This design was run with modified .lib files in place of the original ASAP7 PDK's. Gate delays, capacitances and power were changed (see the excerpt below), so these are not the results of the original ASAP7. The PDK's .lef, .gds and wire RC files are unchanged.

==> config.mk <==
export PLATFORM = asap7
export DESIGN_NAME = load_unit
export DESIGN_NICKNAME = d
export VERILOG_FILES = /design/src/rtl/riscv_pkg.sv /design/src/rtl/load_formatter.sv /design/src/rtl/load_unit.sv
export SDC_FILE = /design/constraint.sdc
export NUM_CORES = 1
export LEC_CHECK = 0
export BC_NLDM_LIB_FILES = /design/modified/asap7sc7p5t_AO_RVT_FF_nldm_211120.lib /design/modified/asap7sc7p5t_INVBUF_RVT_FF_nldm_220122.lib /design/modified/asap7sc7p5t_OA_RVT_FF_nldm_211120.lib /design/modified/asap7sc7p5t_SIMPLE_RVT_FF_nldm_211120.lib /design/modified/asap7sc7p5t_SEQ_RVT_FF_nldm_220123.lib
export BUFFER_PORTS_ARGS = -buffer_cell BUFx2_ASAP7_75t_R
export CELL_PAD_IN_SITES_DETAIL_PLACEMENT = 1
export CELL_PAD_IN_SITES_GLOBAL_PLACEMENT = 2
export CORE_ASPECT_RATIO = 1.4
export CORE_MARGIN = 2
export CORE_UTILIZATION = 39
export CORNER = BC
export CTS_CLUSTER_DIAMETER = 30
export CTS_CLUSTER_SIZE = 28
export DETAILED_ROUTE_END_ITERATION = 8
export PLACE_DENSITY = 0.94
export SLEW_MARGIN = 20
export SYNTH_ARGS = -nofsm -noshare
export SYNTH_HDL_FRONTEND = slang
export SYNTH_HIERARCHICAL = 1
export SYNTH_MINIMUM_KEEP_SIZE = 0
export SYNTH_SLANG_ARGS = --single-unit
==> constraint.sdc <==
# times in ps, capacitances in fF
create_clock -name clk -period 280 [get_ports clk]
set_clock_uncertainty 10 [all_clocks]
set_input_delay 70 -clock clk [delete_from_list [all_inputs] [get_ports clk]]
set_output_delay 70 -clock clk [all_outputs]
set_load 1 [all_outputs]
==> src/rtl/riscv_pkg.sv <==
// riscv_pkg: shared RISC-V constants plus load-path types and request-decode helpers.
`default_nettype none

package riscv_pkg;

   localparam logic [2:0] FUNCT3_LB  = 3'b000;
   localparam logic [2:0] FUNCT3_LH  = 3'b001;
   localparam logic [2:0] FUNCT3_LW  = 3'b010;
   localparam logic [2:0] FUNCT3_LBU = 3'b100;
   localparam logic [2:0] FUNCT3_LHU = 3'b101;

   typedef enum logic [1:0] {
      IDLE = 2'd0,
      REQ  = 2'd1,
      WAIT = 2'd2,
      RESP = 2'd3
   } load_state_e;

   // True for illegal load encodings and for accesses not aligned to their size.
   function automatic logic ld_fault(input logic [1:0] off, input logic [2:0] f3);
      logic flt;
      flt = 1'b1;
      case (f3)
         FUNCT3_LB, FUNCT3_LBU: flt = 1'b0;
         FUNCT3_LH, FUNCT3_LHU: flt = off[0];
         FUNCT3_LW:             flt = (off != 2'b00);
         default:               flt = 1'b1;
      endcase
      return flt;
   endfunction

   function automatic logic [3:0] ld_be(input logic [1:0] off, input logic [2:0] f3);
      logic [3:0] be;
      be = 4'b0000;
      case (f3)
         FUNCT3_LB, FUNCT3_LBU: be = 4'b0001 << off;
         FUNCT3_LH, FUNCT3_LHU: be = off[1] ? 4'b1100 : 4'b0011;
         FUNCT3_LW:             be = 4'b1111;
         default:               be = 4'b0000;
      endcase
      return be;
   endfunction

endpackage

`default_nettype wire

==> src/rtl/load_formatter.sv <==
// load_formatter: combinational byte/halfword extraction and sign/zero extension of a read word.
`default_nettype none

module load_formatter
   import riscv_pkg::*;
(
   input  logic [31:0] rdata_i,
   input  logic [1:0]  off_i,
   input  logic [2:0]  funct3_i,
   output logic [31:0] data_o
);

   logic [7:0]  w_byte;
   logic [15:0] w_half;

   always_comb begin
      w_byte = 8'h00;
      case (off_i)
         2'd0: w_byte = rdata_i[7:0];
         2'd1: w_byte = rdata_i[15:8];
         2'd2: w_byte = rdata_i[23:16];
         2'd3: w_byte = rdata_i[31:24];
         default: w_byte = 8'h00;
      endcase
      w_half = off_i[1] ? rdata_i[31:16] : rdata_i[15:0];

      data_o = 32'h0000_0000;
      case (funct3_i)
         FUNCT3_LB:  data_o = {{24{w_byte[7]}}, w_byte};
         FUNCT3_LBU: data_o = {24'h000000, w_byte};
         FUNCT3_LH:  data_o = {{16{w_half[15]}}, w_half};
         FUNCT3_LHU: data_o = {16'h0000, w_half};
         FUNCT3_LW:  data_o = rdata_i;
         default:    data_o = 32'h0000_0000;
      endcase
   end

endmodule

`default_nettype wire

==> src/rtl/load_unit.sv <==
// load_unit: data-memory load path; issues one word read over req/gnt/rvalid and
// returns an aligned, extended result or a fault (misaligned, illegal funct3, timeout).
`default_nettype none

module load_unit
   import riscv_pkg::*;
#(
   parameter int TIMEOUT_CYCLES = 255,
   parameter int CNT_W          = 8
) (
   input  logic        clk,
   input  logic        rst_n,
   input  logic        ld_valid,
   output logic        ld_ready,
   input  logic [31:0] ld_addr,
   input  logic [2:0]  ld_funct3,
   output logic        dmem_req,
   input  logic        dmem_gnt,
   output logic [31:0] dmem_addr,
   output logic [3:0]  dmem_be,
   input  logic        dmem_rvalid,
   input  logic [31:0] dmem_rdata,
   output logic        res_valid,
   output logic [31:0] res_data,
   output logic        res_fault,
   output logic        busy
);

   localparam logic [CNT_W-1:0] C_CNT_LAST = CNT_W'(TIMEOUT_CYCLES - 1);

   load_state_e       state_q, state_d;
   logic [31:0]       addr_q, addr_d;
   logic [2:0]        funct3_q, funct3_d;
   logic [3:0]        be_q, be_d;
   logic [CNT_W-1:0]  cnt_q, cnt_d;
   logic [31:0]       res_data_q, res_data_d;
   logic              res_fault_q, res_fault_d;
   logic [31:0]       w_fmt_data;

   load_formatter u_fmt (
      .rdata_i  (dmem_rdata),
      .off_i    (addr_q[1:0]),
      .funct3_i (funct3_q),
      .data_o   (w_fmt_data)
   );

   always_ff @(posedge clk or negedge rst_n) begin
      if (!rst_n) begin
         state_q     <= IDLE;
         addr_q      <= 32'h0000_0000;
         funct3_q    <= 3'b000;
         be_q        <= 4'b0000;
         cnt_q       <= '0;
         res_data_q  <= 32'h0000_0000;
         res_fault_q <= 1'b0;
      end else begin
         state_q     <= state_d;
         addr_q      <= addr_d;
         funct3_q    <= funct3_d;
         be_q        <= be_d;
         cnt_q       <= cnt_d;
         res_data_q  <= res_data_d;
         res_fault_q <= res_fault_d;
      end
   end

   // Result registers only change on the transition into RESP, so they hold between results.
   always_comb begin
      state_d     = state_q;
      addr_d      = addr_q;
      funct3_d    = funct3_q;
      be_d        = be_q;
      cnt_d       = cnt_q;
      res_data_d  = res_data_q;
      res_fault_d = res_fault_q;

      case (state_q)
         IDLE: begin
            if (ld_valid) begin
               addr_d   = ld_addr;
               funct3_d = ld_funct3;
               if (ld_fault(ld_addr[1:0], ld_funct3)) begin
                  be_d        = 4'b0000;
                  res_data_d  = 32'h0000_0000;
                  res_fault_d = 1'b1;
                  state_d     = RESP;
               end else begin
                  be_d    = ld_be(ld_addr[1:0], ld_funct3);
                  state_d = REQ;
               end
            end
         end
         REQ: begin
            if (dmem_gnt) begin
               if (dmem_rvalid) begin
                  res_data_d  = w_fmt_data;
                  res_fault_d = 1'b0;
                  state_d     = RESP;
               end else begin
                  cnt_d   = '0;
                  state_d = WAIT;
               end
            end
         end
         WAIT: begin
            if (dmem_rvalid) begin
               res_data_d  = w_fmt_data;
               res_fault_d = 1'b0;
               state_d     = RESP;
            end else if (cnt_q == C_CNT_LAST) begin
               res_data_d  = 32'h0000_0000;
               res_fault_d = 1'b1;
               state_d     = RESP;
            end else begin
               cnt_d = cnt_q + CNT_W'(1);
            end
         end
         RESP: begin
            state_d = IDLE;
         end
         default: begin
            state_d = IDLE;
         end
      endcase
   end

   assign ld_ready  = (state_q == IDLE);
   assign busy      = (state_q != IDLE);
   assign dmem_req  = (state_q == REQ);
   assign dmem_addr = {addr_q[31:2], 2'b00};
   assign dmem_be   = be_q;
   assign res_valid = (state_q == RESP);
   assign res_data  = res_data_q;
   assign res_fault = res_fault_q;

endmodule

`default_nettype wire
==> asap7_excerpts/config.mk <==
# Excerpt of asap7/config.mk
# A value set with ?= is a default, which the design's own settings replace.
export DONT_USE_CELLS          = *x1p*_ASAP7* *xp*_ASAP7*
export DONT_USE_CELLS          += SDF* ICG*
export IO_PLACER_H             ?= M4
export IO_PLACER_V             ?= M5
export PLACE_DENSITY ?= 0.60
export MIN_ROUTING_LAYER       ?= M2
export MIN_CLK_ROUTING_LAYER   ?= M4
export MAX_ROUTING_LAYER       ?= M7
==> asap7_excerpts/tech.lef <==
# Excerpt of asap7/lef/asap7_tech_1x_201209.lef
LAYER M2
  TYPE ROUTING ;
  DIRECTION HORIZONTAL ;
  WIDTH 0.018 ;
  PITCH 0.045 0.036 ;
END M2
LAYER M3
  TYPE ROUTING ;
  DIRECTION VERTICAL ;
  PITCH 0.036 ;
  WIDTH 0.018 ;
END M3
LAYER M4
  TYPE ROUTING ;
  DIRECTION HORIZONTAL ;
  PITCH 0.048 ;
  WIDTH 0.024 ;
END M4
LAYER M5
  TYPE ROUTING ;
  DIRECTION VERTICAL ;
  PITCH 0.048 ;
  WIDTH 0.024 ;
END M5
LAYER M6
  TYPE ROUTING ;
  DIRECTION HORIZONTAL ;
  PITCH 0.064 ;
  WIDTH 0.032 ;
END M6
LAYER M7
  TYPE ROUTING ;
  DIRECTION VERTICAL ;
  PITCH 0.064 ;
  WIDTH 0.032 ;
  TYPE ROUTING ;
  DIRECTION VERTICAL ;
END M7
# Excerpt of asap7/lef/asap7sc7p5t_28_R_1x_220121a.lef
SITE asap7sc7p5t
  CLASS CORE ;
  SIZE 0.054 BY 0.270 ;
END asap7sc7p5t
==> asap7_excerpts/setRC.tcl <==
# Excerpt of asap7/setRC.tcl
# Resistance in kohm and capacitance in fF, per um of wire. Final timing uses extracted values instead.
set_layer_rc -layer M2 -resistance 4.62311E-02 -capacitance 1.84542E-01
set_layer_rc -layer M3 -resistance 3.63251E-02 -capacitance 1.53955E-01
set_layer_rc -layer M4 -resistance 2.03083E-02 -capacitance 1.89434E-01
set_layer_rc -layer M5 -resistance 1.93005E-02 -capacitance 1.71593E-01
set_layer_rc -layer M6 -resistance 1.18619E-02 -capacitance 1.76146E-01
set_layer_rc -layer M7 -resistance 1.25311E-02 -capacitance 1.47030E-01
set_wire_rc -signal -resistance 3.23151E-02 -capacitance 1.73323E-01
set_wire_rc -clock -resistance 5.13971E-02 -capacitance 1.44549E-01
==> asap7_excerpts/modified/cells.lib <==
/* modified .lib: these are not the original PDK's values */
/* An excerpt, not the whole library; the values are the modified ones that the flow read. Cells:
   for some kinds of gate, the type with the most total area after synthesis (run 1). It also covers
   part of the worst setup path after layout (run 1). Delay tables are given for some arcs of that
   path, cut to the rows and columns near its slews and loads. Further tables are examples, with
   their first few index points only. Units and nominal conditions, the same in each file, are given
   once. Other cells, attributes and tables are omitted. */
/* /design/modified/asap7sc7p5t_AO_RVT_FF_nldm_211120.lib (modified) */
library (asap7sc7p5t_AO_RVT_FF_nldm_211120) {
  delay_model : table_lookup;
  capacitive_load_unit (1,ff);
  leakage_power_unit : "1pW";
  time_unit : "1ps";
  voltage_unit : "1V";
  nom_voltage : 0.77;
  lu_table_template (delay_template_7x7_x1) {
    variable_1 : input_net_transition;
    variable_2 : total_output_net_capacitance;
  }
  power_lut_template (power_template_7x7_x1) {
    variable_1 : input_transition_time;
    variable_2 : total_output_net_capacitance;
  }
  cell (AO211x2_ASAP7_75t_R) {
    area : 0.23328;
    leakage_power () {
      value : 57.3786;
    }
    pin (Y) {
      direction : output;
      function : "(A1 * A2) + (B) + (C)";
      timing () {
        related_pin : "A1";
        timing_sense : positive_unate;
        timing_type : combinational;
        cell_rise (delay_template_7x7_x1) {
          index_1 ("5, 10");
          index_2 ("1.44, 2.88");
          values ( \
            "15.2916, 17.2979", \
            "16.2462, 18.2625" \
          );
        }
      }
      internal_power () {
        related_pin : "C";
        when : "(!A1 * !A2 * !B)";
        rise_power (power_template_7x7_x1) {
          index_1 ("5, 10, 20");
          index_2 ("1.44, 2.88, 5.76");
          values ( \
            "0.148769, 0.156075, 0.165089", \
            "0.140156, 0.146928, 0.155928", \
            "0.132397, 0.136821, 0.143618" \
          );
        }
      }
    }
    pin (A1) {
      direction : input;
      capacitance : 0.689338;
    }
    pin (A2) {
      direction : input;
      capacitance : 0.653212;
    }
    pin (B) {
      direction : input;
      capacitance : 0.623611;
    }
    pin (C) {
      direction : input;
      capacitance : 0.651405;
    }
  }
}
/* /design/modified/asap7sc7p5t_INVBUF_RVT_FF_nldm_220122.lib (modified) */
library (asap7sc7p5t_INVBUF_RVT_FF_nldm_211120) {
  lu_table_template (delay_template_7x7_x1) {
    variable_1 : input_net_transition;
    variable_2 : total_output_net_capacitance;
  }
  cell (BUFx2_ASAP7_75t_R) {
    area : 0.0729;
    leakage_power () {
      value : 46.0987;
    }
    pin (Y) {
      direction : output;
      function : "A";
      timing () {
        related_pin : "A";
        timing_sense : positive_unate;
        timing_type : combinational;
        cell_fall (delay_template_7x7_x1) {
          index_1 ("40, 80, 160");
          index_2 ("1.44, 2.88");
          values ( \
            "16.0392, 17.6843", \
            "20.6739, 22.4475", \
            "27.0936, 29.0559" \
          );
        }
      }
    }
    pin (A) {
      direction : input;
      capacitance : 0.55396;
    }
  }
  cell (INVx1_ASAP7_75t_R) {
    area : 0.04374;
    leakage_power () {
      value : 17.9389;
    }
    pin (Y) {
      direction : output;
      function : "!A";
    }
    pin (A) {
      direction : input;
      capacitance : 0.533298;
    }
  }
  cell (INVx2_ASAP7_75t_R) {
    area : 0.05832;
    pin (Y) {
      direction : output;
      function : "!A";
      timing () {
        related_pin : "A";
        timing_sense : negative_unate;
        timing_type : combinational;
        cell_fall (delay_template_7x7_x1) {
          index_1 ("10, 20, 40");
          index_2 ("11.52, 23.04, 46.08");
          values ( \
            "21.1152, 36.8056, 68.3888", \
            "24.7922, 40.5479, 71.9093", \
            "31.8417, 48.2068, 79.4331" \
          );
        }
      }
    }
    pin (A) {
      direction : input;
      capacitance : 1.02995;
    }
  }
}
/* /design/modified/asap7sc7p5t_OA_RVT_FF_nldm_211120.lib (modified) */
library (asap7sc7p5t_OA_RVT_FF_nldm_211120) {
  lu_table_template (delay_template_7x7_x1) {
    variable_1 : input_net_transition;
    variable_2 : total_output_net_capacitance;
  }
  cell (OAI22x1_ASAP7_75t_R) {
    area : 0.1458;
    leakage_power () {
      value : 100.866;
    }
    pin (Y) {
      direction : output;
      function : "(!A1 * !A2) + (!B1 * !B2)";
      timing () {
        related_pin : "A1";
        timing_sense : negative_unate;
        timing_type : combinational;
        cell_rise (delay_template_7x7_x1) {
          index_1 ("5, 10");
          index_2 ("0.72, 1.44, 2.88");
          values ( \
            "6.08005, 7.70466, 10.8374", \
            "6.97793, 8.59778, 11.769" \
          );
        }
      }
    }
    pin (A1) {
      direction : input;
      capacitance : 1.04195;
    }
    pin (A2) {
      direction : input;
      capacitance : 1.16162;
    }
    pin (B1) {
      direction : input;
      capacitance : 0.960819;
    }
    pin (B2) {
      direction : input;
      capacitance : 1.08686;
    }
  }
}
/* /design/modified/asap7sc7p5t_SIMPLE_RVT_FF_nldm_211120.lib (modified) */
library (asap7sc7p5t_SIMPLE_RVT_FF_nldm_250407) {
  lu_table_template (delay_template_7x7) {
    variable_1 : input_net_transition;
    variable_2 : total_output_net_capacitance;
  }
  power_lut_template (power_template_7x7) {
    variable_1 : input_transition_time;
    variable_2 : total_output_net_capacitance;
  }
  cell (AND2x2_ASAP7_75t_R) {
    area : 0.08748;
    cell_leakage_power : 63.9726;
    leakage_power () {
      value : 63.9726;
    }
    pin (Y) {
      direction : output;
      function : "(A * B)";
      timing () {
        related_pin : "A";
        timing_sense : positive_unate;
        timing_type : combinational;
        cell_rise (delay_template_7x7) {
          index_1 ("5, 10");
          index_2 ("1.44, 2.88");
          values ( \
            "17.152, 20.0889", \
            "18.2968, 21.2309" \
          );
        }
      }
      internal_power () {
        related_pin : "B";
        rise_power (power_template_7x7) {
          index_1 ("5, 10");
          index_2 ("1.44, 2.88, 5.76");
          values ( \
            "0.606348, 0.626596, 0.646085", \
            "0.597179, 0.614878, 0.636339" \
          );
        }
      }
    }
    pin (A) {
      direction : input;
      capacitance : 0.508974;
    }
    pin (B) {
      direction : input;
      capacitance : 0.51931;
    }
  }
  cell (NAND2x1_ASAP7_75t_R) {
    area : 0.08748;
    cell_leakage_power : 49.6555;
    leakage_power () {
      value : 49.6555;
    }
    pin (Y) {
      direction : output;
      function : "(!A) + (!B)";
      timing () {
        related_pin : "A";
        timing_sense : negative_unate;
        timing_type : combinational;
        cell_rise (delay_template_7x7) {
          index_1 ("20, 40, 80");
          index_2 ("1.44, 2.88, 5.76");
          values ( \
            "13.8094, 17.6382, 24.8648", \
            "18.3982, 23.3869, 31.4806", \
            "25.0672, 31.6377, 42.2213" \
          );
        }
      }
    }
    pin (A) {
      direction : input;
      capacitance : 0.722917;
    }
    pin (B) {
      direction : input;
      capacitance : 0.723969;
    }
  }
  cell (NOR2x1_ASAP7_75t_R) {
    area : 0.08748;
    cell_leakage_power : 36.2396;
    leakage_power () {
      value : 36.2396;
    }
    pin (Y) {
      direction : output;
      function : "(!A * !B)";
      timing () {
        related_pin : "A";
        timing_sense : negative_unate;
        timing_type : combinational;
        cell_rise (delay_template_7x7) {
          index_1 ("5, 10, 20");
          index_2 ("0.72, 1.44");
          values ( \
            "7.89409, 10.0919", \
            "9.31204, 11.58", \
            "11.1388, 13.8429" \
          );
        }
      }
    }
    pin (A) {
      direction : input;
      capacitance : 0.893341;
    }
    pin (B) {
      direction : input;
      capacitance : 0.905436;
    }
  }
  cell (OR3x1_ASAP7_75t_R) {
    area : 0.08748;
    cell_leakage_power : 45.8682;
    leakage_power () {
      value : 45.8682;
    }
    pin (Y) {
      direction : output;
      function : "(A) + (B) + (C)";
      timing () {
        related_pin : "A";
        timing_sense : positive_unate;
        timing_type : combinational;
        cell_rise (delay_template_7x7) {
          index_1 ("5, 10");
          index_2 ("0.72, 1.44");
          values ( \
            "8.18813, 9.8942", \
            "9.3416, 11.0498" \
          );
        }
      }
    }
    pin (A) {
      direction : input;
      capacitance : 0.666769;
    }
    pin (B) {
      direction : input;
      capacitance : 0.625451;
    }
    pin (C) {
      direction : input;
      capacitance : 0.659193;
    }
  }
  cell (TIEHIx1_ASAP7_75t_R) {
    area : 0.04374;
    cell_leakage_power : 0.778361;
    leakage_power () {
      value : 0.778361;
    }
    pin (H) {
      direction : output;
      function : "1";
    }
  }
}
/* /design/modified/asap7sc7p5t_SEQ_RVT_FF_nldm_220123.lib (modified) */
library (asap7sc7p5t_SEQ_RVT_FF_nldm_220123) {
  lu_table_template (delay_template_7x7) {
    variable_1 : input_net_transition;
    variable_2 : total_output_net_capacitance;
  }
  power_lut_template (passive_power_template_7x1) {
    variable_1 : input_transition_time;
  }
  cell (DFFASRHQNx1_ASAP7_75t_R) {
    area : 0.37908;
    leakage_power () {
      value : 93.4288;
    }
    pin (QN) {
      direction : output;
      function : "IQN";
      timing () {
        related_pin : "CLK";
        timing_sense : non_unate;
        timing_type : rising_edge;
        cell_fall (delay_template_7x7) {
          index_1 ("5, 10, 20");
          index_2 ("5.76, 11.52");
          values ( \
            "40.0368, 51.0672", \
            "41.1267, 52.1567", \
            "43.1183, 54.1464" \
          );
        }
      }
    }
    pin (CLK) {
      direction : input;
      capacitance : 0.477994;
      internal_power () {
        when : "(!D * !RESETN * !SETN * !QN)";
        rise_power (passive_power_template_7x1) {
          index_1 ("5, 10");
          values ( \
            "0.21408, 0.210982" \
          );
        }
      }
    }
    pin (D) {
      direction : input;
      capacitance : 0.592258;
    }
    pin (RESETN) {
      direction : input;
      capacitance : 0.762764;
    }
    pin (SETN) {
      direction : input;
      capacitance : 1.10624;
    }
    ff (IQN,IQNN) {
      clear : "!SETN";
      clocked_on : "CLK";
      next_state : "!D";
      preset : "!RESETN";
    }
  }
}
# results with the modified .lib
# The excerpt's cells in the synthesized netlist (run 1)
# lib_cell count total_area_um2
set synth_cells_by_type {}
lappend synth_cells_by_type {DFFASRHQNx1 82 31.085}
lappend synth_cells_by_type {AO211x2 34 7.932}
lappend synth_cells_by_type {AND2x2 67 5.861}
lappend synth_cells_by_type {BUFx2 77 5.613}
lappend synth_cells_by_type {OAI22x1 33 4.811}
lappend synth_cells_by_type {INVx1 87 3.805}
lappend synth_cells_by_type {OR3x1 36 3.149}
lappend synth_cells_by_type {NAND2x1 16 1.400}
lappend synth_cells_by_type {NOR2x1 10 0.875}
lappend synth_cells_by_type {INVx2 3 0.175}
lappend synth_cells_by_type {TIEHIx1 1 0.044}
lappend synth_cells_by_type {{other types (28)} 237 24.509}
lappend synth_cells_by_type {{all cells} 683 89.259}

# Slew, load and delay along the final worst setup path (run 1)
# With extracted wires. A load is pins plus wire; the timer also models wire resistance, so a delay can differ from the table's value at that load.
dict set report layout_launch {
  kind {register -> output}
  launch_clock_arrival_ps 33.2
}
# lib_cell arc edges wire_delay_in_ps in_slew_ps fanout load_cap_fF cell_delay_ps out_arrival_ps
set layout_arcs {}
lappend layout_arcs {DFFASRHQNx1 {CLK -> QN} {rise -> fall} 0.0 15.3 10 8.52 47.0 80.2}
lappend layout_arcs {NAND2x1 {A -> Y} {fall -> rise} 1.2 40.3 4 3.29 24.6 105.9}
lappend layout_arcs {INVx2 {A -> Y} {rise -> fall} 0.1 29.1 13 12.73 27.4 133.4}
lappend layout_arcs {BUFx2 {A -> Y} {fall -> fall} 5.1 48.8 1 1.24 16.8 155.3}
dict set report layout_capture {
  arrival_time_ps 155.4
  t_required_ps 200.0
  setup_slack_ps 44.6
}

# results with the modified .lib
==> results of run 1 <==
## layout by cell type, fill, tap and decap left out, types with 4 or more instances in the layout
cell type    count
NOR2x1          10
OA211x2          9
OR3x2           10
BUFx3           12
OAI22x1         33
AO22x1           8
DFFASRHQNx1     82
AND3x1          39
BUFx2          142
AO21x1          56
OAI21x1          4
AO32x1           4
TIEHIx1         82
AND2x2          67
OA21x2          38
INVx1           87
NAND2x1         16
AO221x1         12
OR3x1           36
BUFx4            9
OR4x1            6
AO211x2         34
## per-stage QoR
stage | total power, mW | setup slack [ps]
after floorplan | 1.82 | 71.0
after global placement | 1.92 | 51.3
after detailed placement | 1.94 | 50.4
after CTS | 2.23 | 44.4
after global routing | 2.32 | 37.1
final | 2.22 | 44.6
## state kept, by name (all words and copies together), names as in the netlist
register / cells
cnt_q: 8
res_data: 32
res_fault: 1
funct3_q: 3
state_q: 2
addr_q: 32
dmem_be: 4
## metal layers
metal  vias up  wire [µm]
M6           0          0
M3         401       1140
M7           -          0
M1        2506          -
M2        3819        845
M4          51        250
M5           0         72
## layout make-up
| class | count | share of cell area [%] |
|---|---|---|
| repair buffers | 156 | 11.5 |
| tie cells | 84 | 3.60 |
| well taps | 130 | 3.72 |
| multi-input cells | 403 | 44.6 |
| clock inverters | 5 | 0.658 |
| inverters | 92 | 4.07 |
| flip-flops and latches | 82 | 30.5 |
| clock buffers | 11 | 1.39 |
## report_power, final
part	internal, mW	total [mW]	switching, mW
clock	0.123	0.286	0.163
combinational	0.667	1.43	0.768
sequential	0.396	0.495	0.0985
total	1.19	2.22	1.03
## logic make-up (layout without fill, tap and decap cells)
group	Yosys count	in the layout	synth area share (%)
buf+inv	196	264	14.1
other cells	2	84	0.0980
flops	82	82	34.8
compound gates	206	206	31.0
simple gates	197	197	20.0
## worst min path at each step
stage	from	to	slack, ps	cells after the start
floorplan	addr_q[1]	addr_q[1]	15	1
detailed placement	dmem_be[0]	dmem_be[0]	17	1
global placement	dmem_be[0]	dmem_be[0]	16	1
CTS	dmem_be[0]	dmem_be[0]	17	1
global route	dmem_be[0]	dmem_be[0]	18	1
finish	dmem_be[0]	dmem_be[0]	17	1
## worst max-delay path: stages (launching register included)
cell and delay [ps]:
DFFASRHQNx1 47, NAND2x1 25, INVx2 27, BUFx2 17
==> results.cfg, run 1 <==
[cells_and_area]
drive_gt1_share_pct = 41.1
final_util_pct = 45.8
diodes = 0
finalNetCount = 900
final_area_um2 = 102
areaGrowthSynthToFinish_pct = 14.2
fin_cells = 963
seq_area_um2 = 31.1
fill_cells = 1523
multi_input_area_um2 = 45.5

[worst_setup_path]
start_kind = flip-flop
crit_end = ld_ready
cp.required_ps = 200
startpoint = state_q[0]
reg2reg_to = res_data[22]
crit_type = reg2out
crit_path_end_kind = primary output
rr_worst_depth = 9
crit_arrival_ps = 155
reg2reg_setup_slack_ps = 48
r2r-start = addr_q[1]
critPathMaxFanout = 13

[clocking]
clock_tree.buffer_depth = 2
cts.sinks = 82
insertion_delay_ps = 33
root_buffer = BUFx4
clkTransAtPathRegs_ps = 15
cts_tree = done
h-tree-depth = 3
postCtsHoldBufs = 0
cts_buffers = 9
cts_resized = 0
postCtsSetupRepairBufs = 0

[synth]
synth_most_common_cell = INVx1
netlist.area_leader.share_pct = 34.8
syn_area_um2 = 89.3
synth_area_leaders = DFFASRHQNx1 35%, AO211x2 8.9%, AND2x2 6.6%
yosys_register_bits = 82
ys_top_cells_by_count = 87 x INVx1, 82 x DFFASRHQNx1, 77 x BUFx2, 67 x AND2x2, 56 x AO21x1
synthFlopType = DFFASRHQNx1
ys_seq_area_share_pct = 34.8
yosysWarnings = 33
avgSynthCellArea_um2 = 0.131
async_reset_ff_share_pct = 100
synthCells = 683
synth_largest_area_cell = DFFASRHQNx1
synth.distinct_cells = 39

[min_path]
min_path_type = reg2reg

[detailed_routing]
drt_first_iter_violations = 242
totalWireLength_um = 2310
first_pass_iters = 4
antenna_left = 0
drc_errors = 0
viasPerCell = 7.04
vias = 6777
wl_per_cell_um = 2.40

[power_and_ir_drop]
max-vdd-ir-drop_mv = 6.28
power_density_nw_per_um2 = 21700
leakagePower_nw = 29.4

[global_route]
grt.busiest_layer = M2
grt_pass1_wl_um = 3510
grt_usage_pct = 7.39
grt_use_m2_pct = 15.6
first_global_vias = 6412
grt.m3_usage_pct = 15.3
use_m4_pct = 2.80
grt_start_max_net_pins = 83
grt_overflow = 0

[placed_design]
place_inst = 947
hpwl_um = 1750
gp_congestion = 0.553
portBuffers = 142
dpl_cell_area_um2 = 99.9

[timing]
timing.fmax_mhz = 4250
fin_setup_tns_ps = 0
tightest_slew_ps = 106
setup_violations = 0
hold_violations = 0
maxSlewViolCount = 0
whs_ps = 16.8
post-route-period-util_pct = 84.1
slew_headroom_pct = 66.8
min_period_ps = 235
rsz0062_at_grt = no

[floorplan]
dieArea_um2 = 368
start_util_pct = 40.1
io_pins = 145
rows = 65
die_y_um = 21.9
die_width_um = 16.8
coreArea_um2 = 223

[outcome]
run_status = finished clean

[flow_run]
drv_cap = 0
(Power assumes the default switching activity.)
==> inputs of run 2 (changes only) <==
ABC_AREA = 1   (was not set)
CORE_UTILIZATION = 35   (was 39)
PLACE_DENSITY = 0.88   (was 0.94)
clock period = 230 ps   (was 280 ps; I/O delays follow)
# results with the modified .lib
==> run 2 against run 1 <==
Net effect: sequential share of layout area shrank 0.19 points; combinational power grew 46%; flip-flop and latch count is the same; area after synthesis shrank 2.8%; critical endpoint is now dmem_req.
==> results.cfg, run 2 <==
[outcome]
run_status = finished clean

[synth]
synth_most_common_cell = INVx1
synth_largest_area_cell = DFFASRHQNx1
yosys_register_bits = 82
async_reset_ff_share_pct = 100
synthCells = 694
syn_area_um2 = 86.7
avgSynthCellArea_um2 = 0.125
ys_seq_area_share_pct = 35.8
synth_area_leaders = DFFASRHQNx1 36%, AOI21x1 13%, INVx1 7.6%
yosysWarnings = 33
ys_top_cells_by_count = 151 x INVx1, 93 x AOI21x1, 82 x DFFASRHQNx1, 56 x BUFx2, 54 x NOR2x1
synthFlopType = DFFASRHQNx1
synth.distinct_cells = 35
netlist.area_leader.share_pct = 35.8

[timing]
setup_violations = 0
maxSlewViolCount = 0
post-route-period-util_pct = 91.1
slew_headroom_pct = 73.3
tightest_slew_ps = 85.5
fin_setup_tns_ps = 0
whs_ps = 17.8
min_period_ps = 209
timing.fmax_mhz = 4770
hold_violations = 0
rsz0062_at_grt = no

[global_route]
grt_usage_pct = 6.68
grt.m3_usage_pct = 13.9
grt_overflow = 0
grt.busiest_layer = M3
grt_start_max_net_pins = 46
use_m4_pct = 3.89
first_global_vias = 6150
grt_use_m2_pct = 12.6
grt_pass1_wl_um = 3300

[cells_and_area]
diodes = 0
drive_gt1_share_pct = 28.7
final_util_pct = 42.2
layout_common_cells = 151 x INVx1, 142 x BUFx2, 93 x AOI21x1
areaGrowthSynthToFinish_pct = 18.3
final_common_cell = INVx1
finalNetCount = 950

[detailed_routing]
antenna_left = 0
totalWireLength_um = 2150
wl_m4_um = 235
drt_first_iter_violations = 132
viasPerCell = 6.11
drc_errors = 0
vias = 6225
first_pass_iters = 5
m2_length_um = 754
wl_m3_um = 1060
wl_per_cell_um = 2.11

[worst_setup_path]
crit_top_cell = INVx1
reg2reg_setup_slack_ps = 29
crit_path_end_kind = primary output
r2r-start = addr_q[1]
start_kind = flip-flop
crit_arrival_ps = 142
critical-path-top-delay-family = buffers and inverters
crit_buf_inv = 3
critPathMaxFanout = 5
cp.required_ps = 163
reg2reg_to = res_data[19]
path_cells = INVx1 -> NAND2x1 -> INVx1 -> BUFx2
crit_type = reg2out
max_stage_delay_ps = 39
rr_worst_depth = 9
crit_slowest_cell = DFFASRHQNx1

[power_and_ir_drop]
power_density_nw_per_um2 = 31100
leakagePower_nw = 27.8
max-vdd-ir-drop_mv = 6.70

[clocking]
cts_resized = 0
clock_tree.buffer_depth = 2
root_buffer = BUFx4
insertion_delay_ps = 33
postCtsSetupRepairBufs = 0
postCtsHoldBufs = 0
clkTransAtPathRegs_ps = 14
cts_buffers = 9
cts_tree = done
h-tree-depth = 3
cts.sinks = 82

[placed_design]
portBuffers = 142
gp_congestion = 0.545
hpwl_um = 1680

[min_path]
worstHoldStart = dmem_be[3]
min_path_type = reg2reg
hold-path-cell-count = 1
min_delay_worst_endpoint = dmem_be[3]

[floorplan]
die_y_um = 22.6
rows = 68
io_pins = 145
start_util_pct = 35.7
coreArea_um2 = 243
dieArea_um2 = 392
die_width_um = 17.3

[flow_run]
drv_cap = 0
==> run 2: cell types whose count changed after synthesis, sizes merged, moves of 44 or more <==
cell,before,now
NAND2,16,75
OR3,46,2
AND2,68,2
AOI21,3,93
NOR2,11,55
INV,92,158
==> run 2: through the flow <==
step / setup slack [ps] / total power, mW / cell area (µm²) / instances
detailed placement: 35.3 / 2.86 / 101 / 1003
CTS: 16.5 / 3.24 / 103 / 1019
global route: 12.3 / 3.39 / 103 / 1019
floorplan: 57.6 / 2.51 / 90.3 / 776
global placement: 39.3 / 2.83 / 101 / 1003
finish: 20.5 / 3.19 / 103 / 1019
==> run 2: worst max path at each step <==
stage / depth (start not counted) / start / slack, ps / to
floorplan: 4 / state_q[0] / 58 / dmem_req
global placement: 9 / addr_q[1] / 39 / res_data[21]
detailed placement: 9 / addr_q[1] / 35 / res_data[18]
CTS: 4 / state_q[0] / 16 / dmem_req
global route: 4 / state_q[0] / 12 / dmem_req
finish: 4 / state_q[0] / 21 / dmem_req
==> run 2: routing by layer <==
metal | share of wire (%) | up-vias
M7 | 0 | -
M6 | 0 | 0
M5 | 4.5 | 0
M4 | 11 | 74
M3 | 49 | 266
M2 | 35 | 3430
M1 | - | 2455
==> run 2: area by class of cell <==
class                   instances  area, µm²
fillers                      1628        140
multi-input cells             384       42.6
flip-flops and latches         82       31.1
repair buffers                159       12.0
inverters                     158       7.28
well taps                     136       3.97
tie cells                      84       3.67
clock buffers                  13       1.76
clock inverters                 3      0.248
==> run 2: logic make-up after synthesis <==
logic type / Yosys count / synth area share, %
buffers and inverters: 226 / 15.0
XOR/XNOR: 2 / 0.370
AND/OR/NAND/NOR: 143 / 16.9
AO/OA/AOI/OAI: 239 / 31.8
flip-flops: 82 / 35.8
other: 2 / 0.101
==> run 2: report_power, final <==
group | internal, mW | switching, mW
combinational | 0.811 | 1.28
sequential | 0.593 | 0.140
clock | 0.180 | 0.192
==> run 2: worst reg2reg max path: cells and delay by family, from the launching register on <==
family          cells  stage delay [ps]
simple gates        2               26
flops               1               27
compound gates      4               79
buf+inv             3               48
==> inputs of run 3 (changes only) <==
CORE_UTILIZATION = 38   (was 35)
PLACE_DENSITY = 0.85   (was 0.88)
clock period = 245 ps   (was 230 ps; I/O delays follow)
# results with the modified .lib
==> run 3 against run 2 <==
Net effect: via count rose by 0.82%; worst hold slack got worse by 2.3 ps; clock power fell by 4%.
==> results.cfg, run 3 (synthesis gave the netlist of run 2 again) <==
[outcome]
run_status = finished clean

[worst_setup_path]
start_kind = flip-flop
cp.required_ps = 174
crit_arrival_ps = 133
crit_type = reg2out
critPathMaxFanout = 4
crit_path_end_kind = primary output

[cells_and_area]
drive_gt1_share_pct = 28.7
seq_area_um2 = 31.1
diodes = 0
areaGrowthSynthToFinish_pct = 18.3
multi_input_area_um2 = 42.6
finalNetCount = 951
final_common_cell = INVx1
fill_cells = 1587
final_util_pct = 46.1
layout_common_cells = 151 x INVx1, 142 x BUFx2, 93 x AOI21x1

[detailed_routing]
first_pass_iters = 4
totalWireLength_um = 2150
viasPerCell = 6.20
wl_per_cell_um = 2.13
drc_errors = 0
vias = 6276
drt_first_iter_violations = 90
antenna_left = 0

[clocking]
cts_resized = 0
h-tree-depth = 3
postCtsSetupRepairBufs = 0
clkTransAtPathRegs_ps = 14
clock_tree.buffer_depth = 2
cts.sinks = 82
cts_buffers = 9
postCtsHoldBufs = 0
insertion_delay_ps = 33
cts_tree = done
root_buffer = BUFx4

[power_and_ir_drop]
leakagePower_nw = 28.0
power_density_nw_per_um2 = 29500
max-vdd-ir-drop_mv = 5.38
power_mw = 3.03

[timing]
timing.fmax_mhz = 4900
min_period_ps = 204
post-route-period-util_pct = 83.3
rsz0062_at_grt = no
layout_setup_ws_ps = 40.8
tightest_slew_ps = 104
maxSlewViolCount = 0
setup_violations = 0
fin_setup_tns_ps = 0
hold_violations = 0
slew_headroom_pct = 67.6

[global_route]
first_global_vias = 6293
grt_start_max_net_pins = 51
grt_usage_pct = 7.16
grt_pass1_wl_um = 3360
grt_overflow = 0

[min_path]
min_path_type = in2async

[floorplan]
start_util_pct = 38.9
dieArea_um2 = 367
die_y_um = 21.9
rows = 65
io_pins = 145
die_width_um = 16.8
coreArea_um2 = 223

[flow_run]
drv_cap = 0

[placed_design]
gp_congestion = 0.555
hpwl_um = 1750
portBuffers = 142
place_ws_ps = 44.5
run 3: changes by cell type in the layout (fill, tap and decap cells not counted):
cell and delta:
BUFx3 +1, INVx3 -1, INVx6 +3, BUFx8 -2, INVx4 -2, BUFx16f +1
run 3: per-layer routing:
| metal | wire, µm | up-vias | part of all wire (%) | GRT usage (%) |
|---|---|---|---|---|
| M1 | - | 2456 | - | - |
| M2 | 749 | 3503 | 35 | 13.3 |
| M3 | 1120 | 253 | 52 | 15.6 |
| M4 | 210 | 62 | 9.8 | 3.73 |
| M5 | 75 | 2 | 3.5 | 2.13 |
| M6 | 0 | 0 | 0 | 0 |
| M7 | 0 | - | 0 | 0 |
run 3: cell type report:
cell class | count | area share, %
tap | 130 | 3.70
tie | 84 | 3.58
timing repair buffer | 160 | 11.8
clock inverter | 3 | 0.341
inverter | 158 | 7.09
multi-input combinational | 384 | 41.5
clock buffer | 12 | 1.69
sequential | 82 | 30.3
run 3: final timing paths:
path / start / slack, ps / cells after the start / endpoint
min: rst_n / 15 / 1 / res_data[17]
min in group clk: dmem_be[2] / 18 / 1 / dmem_be[2]
max in group asynchronous: rst_n / 159 / 2 / funct3_q[0]
max: state_q[0] / 41 / 4 / dmem_req
max reg2reg: addr_q[1] / 44 / 10 / res_data[8]
min reg2reg: dmem_be[2] / 18 / 1 / dmem_be[2]
run 3: worst max-delay path: stages (launching register included):
cell         delay, ps
DFFASRHQNx1         39
INVx1               16
NAND2x1             18
INVx1               13
BUFx2               12
run 3: through the flow:
step	hold slack, ps	cell area [µm²]	instances
floorplan	16.0	90.3	776
CTS	13.6	103	1013
global route	13.2	103	1013
global placement	17.0	101	998
finish	15.5	103	1013
detailed placement	17.3	101	998
run 3: power breakdown:
group          switching [mW]  total, mW  internal, mW
clock network           0.186      0.358         0.172
logic                    1.21       1.98         0.765
registers               0.134      0.690         0.556
total                    1.53       3.03          1.49
